--- config.mk ---
export PLATFORM = ihp-sg13g2
export DESIGN_NAME = pc_update_unit
export DESIGN_NICKNAME = d
export VERILOG_FILES = /design/src/rtl/pc_update_unit.sv
export SDC_FILE = /design/constraint.sdc
export NUM_CORES = 1
export LEC_CHECK = 0
export BUFFER_PORTS_ARGS = -buffer_cell sg13g2_buf_4
export CORE_MARGIN = 20
export CORE_UTILIZATION = 45
export CTS_CLUSTER_DIAMETER = 50
export DETAILED_ROUTE_END_ITERATION = 10
export PLACE_DENSITY = 0.7
export SYNTH_ARGS = -nofsm -noshare
export SYNTH_HDL_FRONTEND = slang
export SYNTH_SLANG_ARGS = --single-unit
--- constraint.sdc ---
create_clock -name clk -period 3.3 [get_ports clk]
set_input_delay 0.165 -clock clk [delete_from_list [all_inputs] [get_ports clk]]
set_output_delay 0.165 -clock clk [all_outputs]
set_load 0.1 [all_outputs]
--- src/rtl/pc_update_unit.sv ---
`default_nettype none
// ============================================================================
// Module      : pc_update_unit
// Description : Program-counter register stage fed by the PC-source mux.
//               Handles unconditional and branch-qualified PC writes, EPC
//               capture, and a write counter. Defining PC_ALIGN_CHECK_EN
//               builds the misaligned-target trap with its request/ack FSM.
// Revision    : 1.0 - initial release
// ============================================================================
module pc_update_unit #(
    parameter int               WIDTH      = 32,
    parameter logic [WIDTH-1:0] RESET_PC   = '0,
    parameter logic [WIDTH-1:0] EPC_OFFSET = WIDTH'(4)
) (
    input  logic             clk,
    input  logic             reset,
    input  logic [WIDTH-1:0] i_pc_in,
    input  logic             i_pc_write,
    input  logic             i_pc_write_cond,
    input  logic [1:0]       i_branch_type,
    input  logic             i_alu_zero,
    input  logic             i_alu_gt,
    input  logic             i_epc_write,
    input  logic             i_exc_ack,
    output logic [WIDTH-1:0] o_pc_out,
    output logic [WIDTH-1:0] o_epc_out,
    output logic             o_pc_updated,
    output logic             o_misalign_exc,
    output logic [WIDTH-1:0] o_instr_count
);

    localparam logic [WIDTH-1:0] c_one = {{(WIDTH-1){1'b0}}, 1'b1};

    logic [WIDTH-1:0] r_pc;
    logic [WIDTH-1:0] r_epc;
    logic [WIDTH-1:0] r_cnt;
    logic             r_upd;

    logic w_cond;
    logic w_take;
    logic w_misalign;
    logic w_in_run;
    logic w_run_rules;
    logic w_load;
    logic w_trap;
    logic w_epc_cap;

    always_comb begin
        w_cond = 1'b0;
        case (i_branch_type)
            2'b00:   w_cond =  i_alu_zero;
            2'b01:   w_cond = ~i_alu_zero;
            2'b10:   w_cond =  i_alu_gt;
            default: w_cond = ~i_alu_gt;
        endcase
    end

    assign w_take = i_pc_write | (i_pc_write_cond & w_cond);

`ifdef PC_ALIGN_CHECK_EN
    localparam logic [0:0] ST_RUN      = 1'b0;
    localparam logic [0:0] ST_EXC_PEND = 1'b1;

    logic [0:0] r_state;
    logic       r_exc;

    assign w_misalign  = (i_pc_in[1:0] != 2'b00);
    assign w_in_run    = (r_state == ST_RUN);
    // An ack leaves EXC_PEND in the same cycle, so a take alongside it runs normally
    assign w_run_rules = w_in_run | i_exc_ack;

    always_ff @(posedge clk) begin
        if (!reset) begin
            r_state <= ST_RUN;
            r_exc   <= 1'b0;
        end else if (w_trap) begin
            r_state <= ST_EXC_PEND;
            r_exc   <= 1'b1;
        end else if (!w_in_run && i_exc_ack) begin
            r_state <= ST_RUN;
            r_exc   <= 1'b0;
        end
    end

    assign o_misalign_exc = r_exc;
`else
    logic w_unused_ack;

    assign w_unused_ack   = i_exc_ack;
    assign w_misalign     = 1'b0;
    assign w_in_run       = 1'b1;
    assign w_run_rules    = 1'b1;
    assign o_misalign_exc = 1'b0;
`endif

    assign w_load    = w_run_rules & w_take & ~w_misalign;
    assign w_trap    = w_run_rules & w_take &  w_misalign;
    // Explicit epc_write only counts in RUN; the first exception keeps its EPC
    assign w_epc_cap = (w_in_run & i_epc_write) | w_trap;

    always_ff @(posedge clk) begin
        if (!reset) begin
            r_pc  <= RESET_PC;
            r_epc <= '0;
            r_cnt <= '0;
            r_upd <= 1'b0;
        end else begin
            r_upd <= w_load;
            if (w_load) begin
                r_pc  <= i_pc_in;
                r_cnt <= r_cnt + c_one;
            end
            if (w_epc_cap) begin
                r_epc <= r_pc - EPC_OFFSET;
            end
        end
    end

    assign o_pc_out      = r_pc;
    assign o_epc_out     = r_epc;
    assign o_pc_updated  = r_upd;
    assign o_instr_count = r_cnt;

endmodule
`default_nettype wire

==> impl_metrics.prom <==
# TYPE chip_impl_metric gauge
chip_impl_metric{name="cts.sinks",unit=""} 97
chip_impl_info{name="worstSetupEndpointType",value="flop"} 1
chip_impl_info{name="postSynth.topFlopCell",value="sg13g2_dfrbpq_1"} 1
chip_impl_metric{name="finalCritPeriodShare",unit=""} 0.5272
chip_impl_metric{name="cp.arrival",unit="ps"} 1920
chip_impl_metric{name="boundaryPins",unit=""} 140
chip_impl_metric{name="synthesis.area_per_instance",unit="sq um"} 16.42
chip_impl_metric{name="clock.fmax",unit="MHz"} 574.8
chip_impl_metric{name="via_per_inst",unit=""} 5.503
chip_impl_metric{name="cts.repair_timing.setup_buffer_count",unit=""} 0
chip_impl_metric{name="fin_crit",unit="ps"} 1740
chip_impl_metric{name="initial_antenna_violation_count",unit=""} 0
chip_impl_metric{name="die_height",unit="microns"} 183.0
chip_impl_info{name="synthDominantAreaCellType",value="sg13g2_dfrbpq_1"} 1
chip_impl_metric{name="crit_path_max_incr_delay",unit="ps"} 270
chip_impl_metric{name="synth.yosys.seq_area_share",unit=""} 0.5168
chip_impl_metric{name="std_cell_rows",unit=""} 37
chip_impl_metric{name="metal2_length",unit="mm"} 11.20
chip_impl_metric{name="critPathRequiredTime",unit="ps"} 3480
chip_impl_info{name="crit_path_top_delay_cell",value="sg13g2_nor4_2"} 1
chip_impl_info{name="path_common_cell",value="sg13g2_nand4_1"} 1
chip_impl_metric{name="number_of_well_taps",unit=""} 0
chip_impl_metric{name="fin_setup_tns",unit="ps"} 0
chip_impl_metric{name="die_width",unit="microns"} 183.0
chip_impl_metric{name="synth_area",unit="sq mm"} 0.009195
chip_impl_metric{name="grt_start_max_net_pins",unit=""} 17
chip_impl_info{name="final_common_cell",value="sg13g2_buf_4"} 1
chip_impl_metric{name="slew_headroom",unit=""} 0.8203
chip_impl_info{name="tritoncts",value="built"} 1
chip_impl_metric{name="max_fanout_violation_count",unit=""} 1
chip_impl_info{name="worstPathCellList",value="nand4_1 -> nor4_2 -> nand4_1 -> buf_1 -> nor4_1 -> mux2_1"} 1
chip_impl_metric{name="skew",unit="ps"} 6.155
chip_impl_metric{name="floorplan.die_area",unit="sq mm"} 0.03347
chip_impl_info{name="violations",value="max-fanout violations"} 1
chip_impl_metric{name="gpl.final_weighted_congestion",unit=""} 0.5513
chip_impl_metric{name="fillers",unit=""} 1046
chip_impl_metric{name="worstMarginPinSlew",unit="ps"} 450.6
chip_impl_metric{name="yosys.cell_types.count",unit=""} 27
chip_impl_metric{name="final_layout_size_suffix_gt1_frac",unit=""} 0.1909
chip_impl_metric{name="synth_top_area_share",unit=""} 0.5168
chip_impl_metric{name="ir_worst_vdd",unit="V"} 0.006041
chip_impl_metric{name="detailroute.wirelength.metal3",unit="mm"} 9.000
chip_impl_metric{name="place.detailed.hpwl",unit="mm"} 16.50
chip_impl_metric{name="cts-buffers-inserted",unit=""} 17
chip_impl_metric{name="power_density",unit="mW/mm^2"} 256.4
chip_impl_metric{name="post-layout-total-power",unit="mW"} 3.265
chip_impl_metric{name="ctsHoldBuffers",unit=""} 0
chip_impl_info{name="clk_root_buffer_cell",value="sg13g2_buf_8"} 1
chip_impl_info{name="rsz0062_at_grt",value="no"} 1
chip_impl_metric{name="timing.final.max_slew_violations",unit=""} 0
chip_impl_metric{name="worst-path-max-fanout",unit=""} 8
chip_impl_metric{name="route.vias.total",unit=""} 4584
chip_impl_metric{name="first_pass_iters",unit=""} 4
chip_impl_metric{name="numPortBuffers",unit=""} 137
chip_impl_metric{name="htree_levels",unit=""} 4
chip_impl_metric{name="final_setup_violations",unit=""} 0
chip_impl_metric{name="ys_warn_count",unit=""} 1
chip_impl_metric{name="grt_first_pass_wirelength",unit="mm"} 32.11
chip_impl_metric{name="diodes",unit=""} 0
chip_impl_metric{name="grt_pass1_vias",unit=""} 4634
chip_impl_metric{name="finalCoreUtilization",unit=""} 0.6387
chip_impl_info{name="yosys-top-cells-area",value="sg13g2_dfrbpq_1, sg13g2_o21ai_1, sg13g2_a21oi_1"} 1
chip_impl_metric{name="cap_viol_max_count",unit=""} 0
chip_impl_info{name="highest_count_cells_in_the_layout_ignoring_fill_and_taps",value="sg13g2_buf_4, sg13g2_dfrbpq_1, sg13g2_tiehi, sg13g2_o21ai_1, sg13g2_a21oi_1"} 1
chip_impl_metric{name="route.detailed.wl_per_inst",unit="microns"} 24.77
chip_impl_metric{name="grt_usage",unit=""} 0.08417
chip_impl_metric{name="clk_latency",unit="ps"} 300
chip_impl_info{name="critical_path.startpoint_type",value="flop"} 1
chip_impl_metric{name="clk_pin_slew_worst_paths",unit="ps"} 30
chip_impl_info{name="timing.setup.critical_path_class",value="flop to flop"} 1
chip_impl_metric{name="syn_inst",unit=""} 560
chip_impl_info{name="status",value="complete, but fails checks"} 1
chip_impl_metric{name="flow.area_growth_from_synthesis",unit="%"} 38.50
chip_impl_metric{name="route.metal4.wl",unit="microns"} 427
chip_impl_metric{name="ys_ff_latch",unit=""} 97
chip_impl_info{name="worstHoldPathType",value="input pin to flop"} 1
chip_impl_metric{name="global_route.overflow_total",unit=""} 0
chip_impl_metric{name="antenna_left",unit=""} 0
chip_impl_metric{name="drc",unit=""} 0
chip_impl_metric{name="postCtsResizedCells",unit=""} 0
chip_impl_metric{name="dr.first_iter.drc_count",unit=""} 187
chip_impl_metric{name="hold_viol",unit=""} 0
chip_impl_metric{name="layout.nets",unit=""} 862
chip_impl_metric{name="initial_utilization",unit=""} 0.4612
chip_impl_metric{name="p_leak",unit="nW"} 534.6
chip_impl_metric{name="buffer_levels_on_the_longest_clock_path",unit=""} 2
chip_impl_metric{name="design.core.area",unit="sq mm"} 0.01994
chip_impl_metric{name="routed_wl",unit="mm"} 20.63
## cell type report
class                      count  area (sq um)  area share
sequential                    97          4752      0.3731
tie                           98         711.2     0.05585
inverter                      16         87.09    0.006839
clock inverter                15         81.65    0.006411
timing repair buffer         187          2351      0.1846
multi-input combinational    403          4003      0.3143
clock buffer                  17         749.3     0.05884
## registers in the layout, indices dropped and copies added (netlist names)
signal and cells:
o_pc_updated 1, o_pc_out 32, o_instr_count 32, o_epc_out 32
## metal layers
metal   GRT usage  up-vias  share of wire
Metal1          -     2464              -
Metal2     0.2202     2040           0.54
Metal3     0.1271       80           0.44
Metal4  0.0005396        0          0.021
Metal5          0        -              0
## final timing paths
| kind | from | end | slack [ps] | cells past startpoint |
|---|---|---|---|---|
| min reg2reg | o_epc_out[0] | o_epc_out[0] | 310 | 2 |
| max reg2reg | o_instr_count[3] | o_instr_count[31] | 1560 | 6 |
| max | o_instr_count[3] | o_instr_count[31] | 1560 | 6 |
| min | i_epc_write | o_epc_out[21] | 40 | 2 |
## cell families (layout without fill, tap and decap cells)
kind of cell	Yosys count	in the layout	share of synthesized area
AND/OR/NAND/NOR	201	201	0.2001
AO/OA/AOI/OAI	156	156	0.1543
flip-flops	97	97	0.5168
buffers and inverters	58	235	0.04637
XOR/XNOR	25	25	0.03946
multiplexers	21	21	0.04144
other	2	98	0.001579
## where the power goes
group / total [mW] / switching [mW] / internal, mW
clock: 1.10 / 0.364 / 0.739
sequential: 1.70 / 0.0391 / 1.66
combinational: 0.464 / 0.328 / 0.136
total: 3.27 / 0.731 / 2.53
## cells in the mapped netlist (all sizes together), types with 3 or more instances
master and count:
nand3 7, nand2 51, or3 8, and4 6, nor2b 3, xnor2 20
xor2 5, or2 8, dfrbpq 97, inv 16, buf 42, nor2 40
and2 16, nor4 18, o21ai 79, mux2 21, or4 3, nor3 25
a21oi 76, nand2b 7, nand4 9
## per-stage QoR
| step | hold slack (ps) | setup WS, ps | cell area (sq um) | instances |
|---|---|---|---|---|
| after global routing | 25.49 | 1416 | 12740 | 833 |
| after global placement | 306.1 | 1627 | 11900 | 801 |
| after detailed placement | 308.9 | 1579 | 11900 | 801 |
| after floorplan | 281.2 | 1586 | 9892 | 656 |
| after CTS | 19.54 | 1565 | 12740 | 833 |
| final | 36.61 | 1560 | 12740 | 833 |
## critical path, delay by kind of cell, from the launching register on
family | cells | cell delay, ps
AND/OR/NAND/NOR | 4 | 960
buffers and inverters | 1 | 220
flip-flops | 1 | 240
multiplexers | 1 | 200
Power figures use the tool's default switching activity.
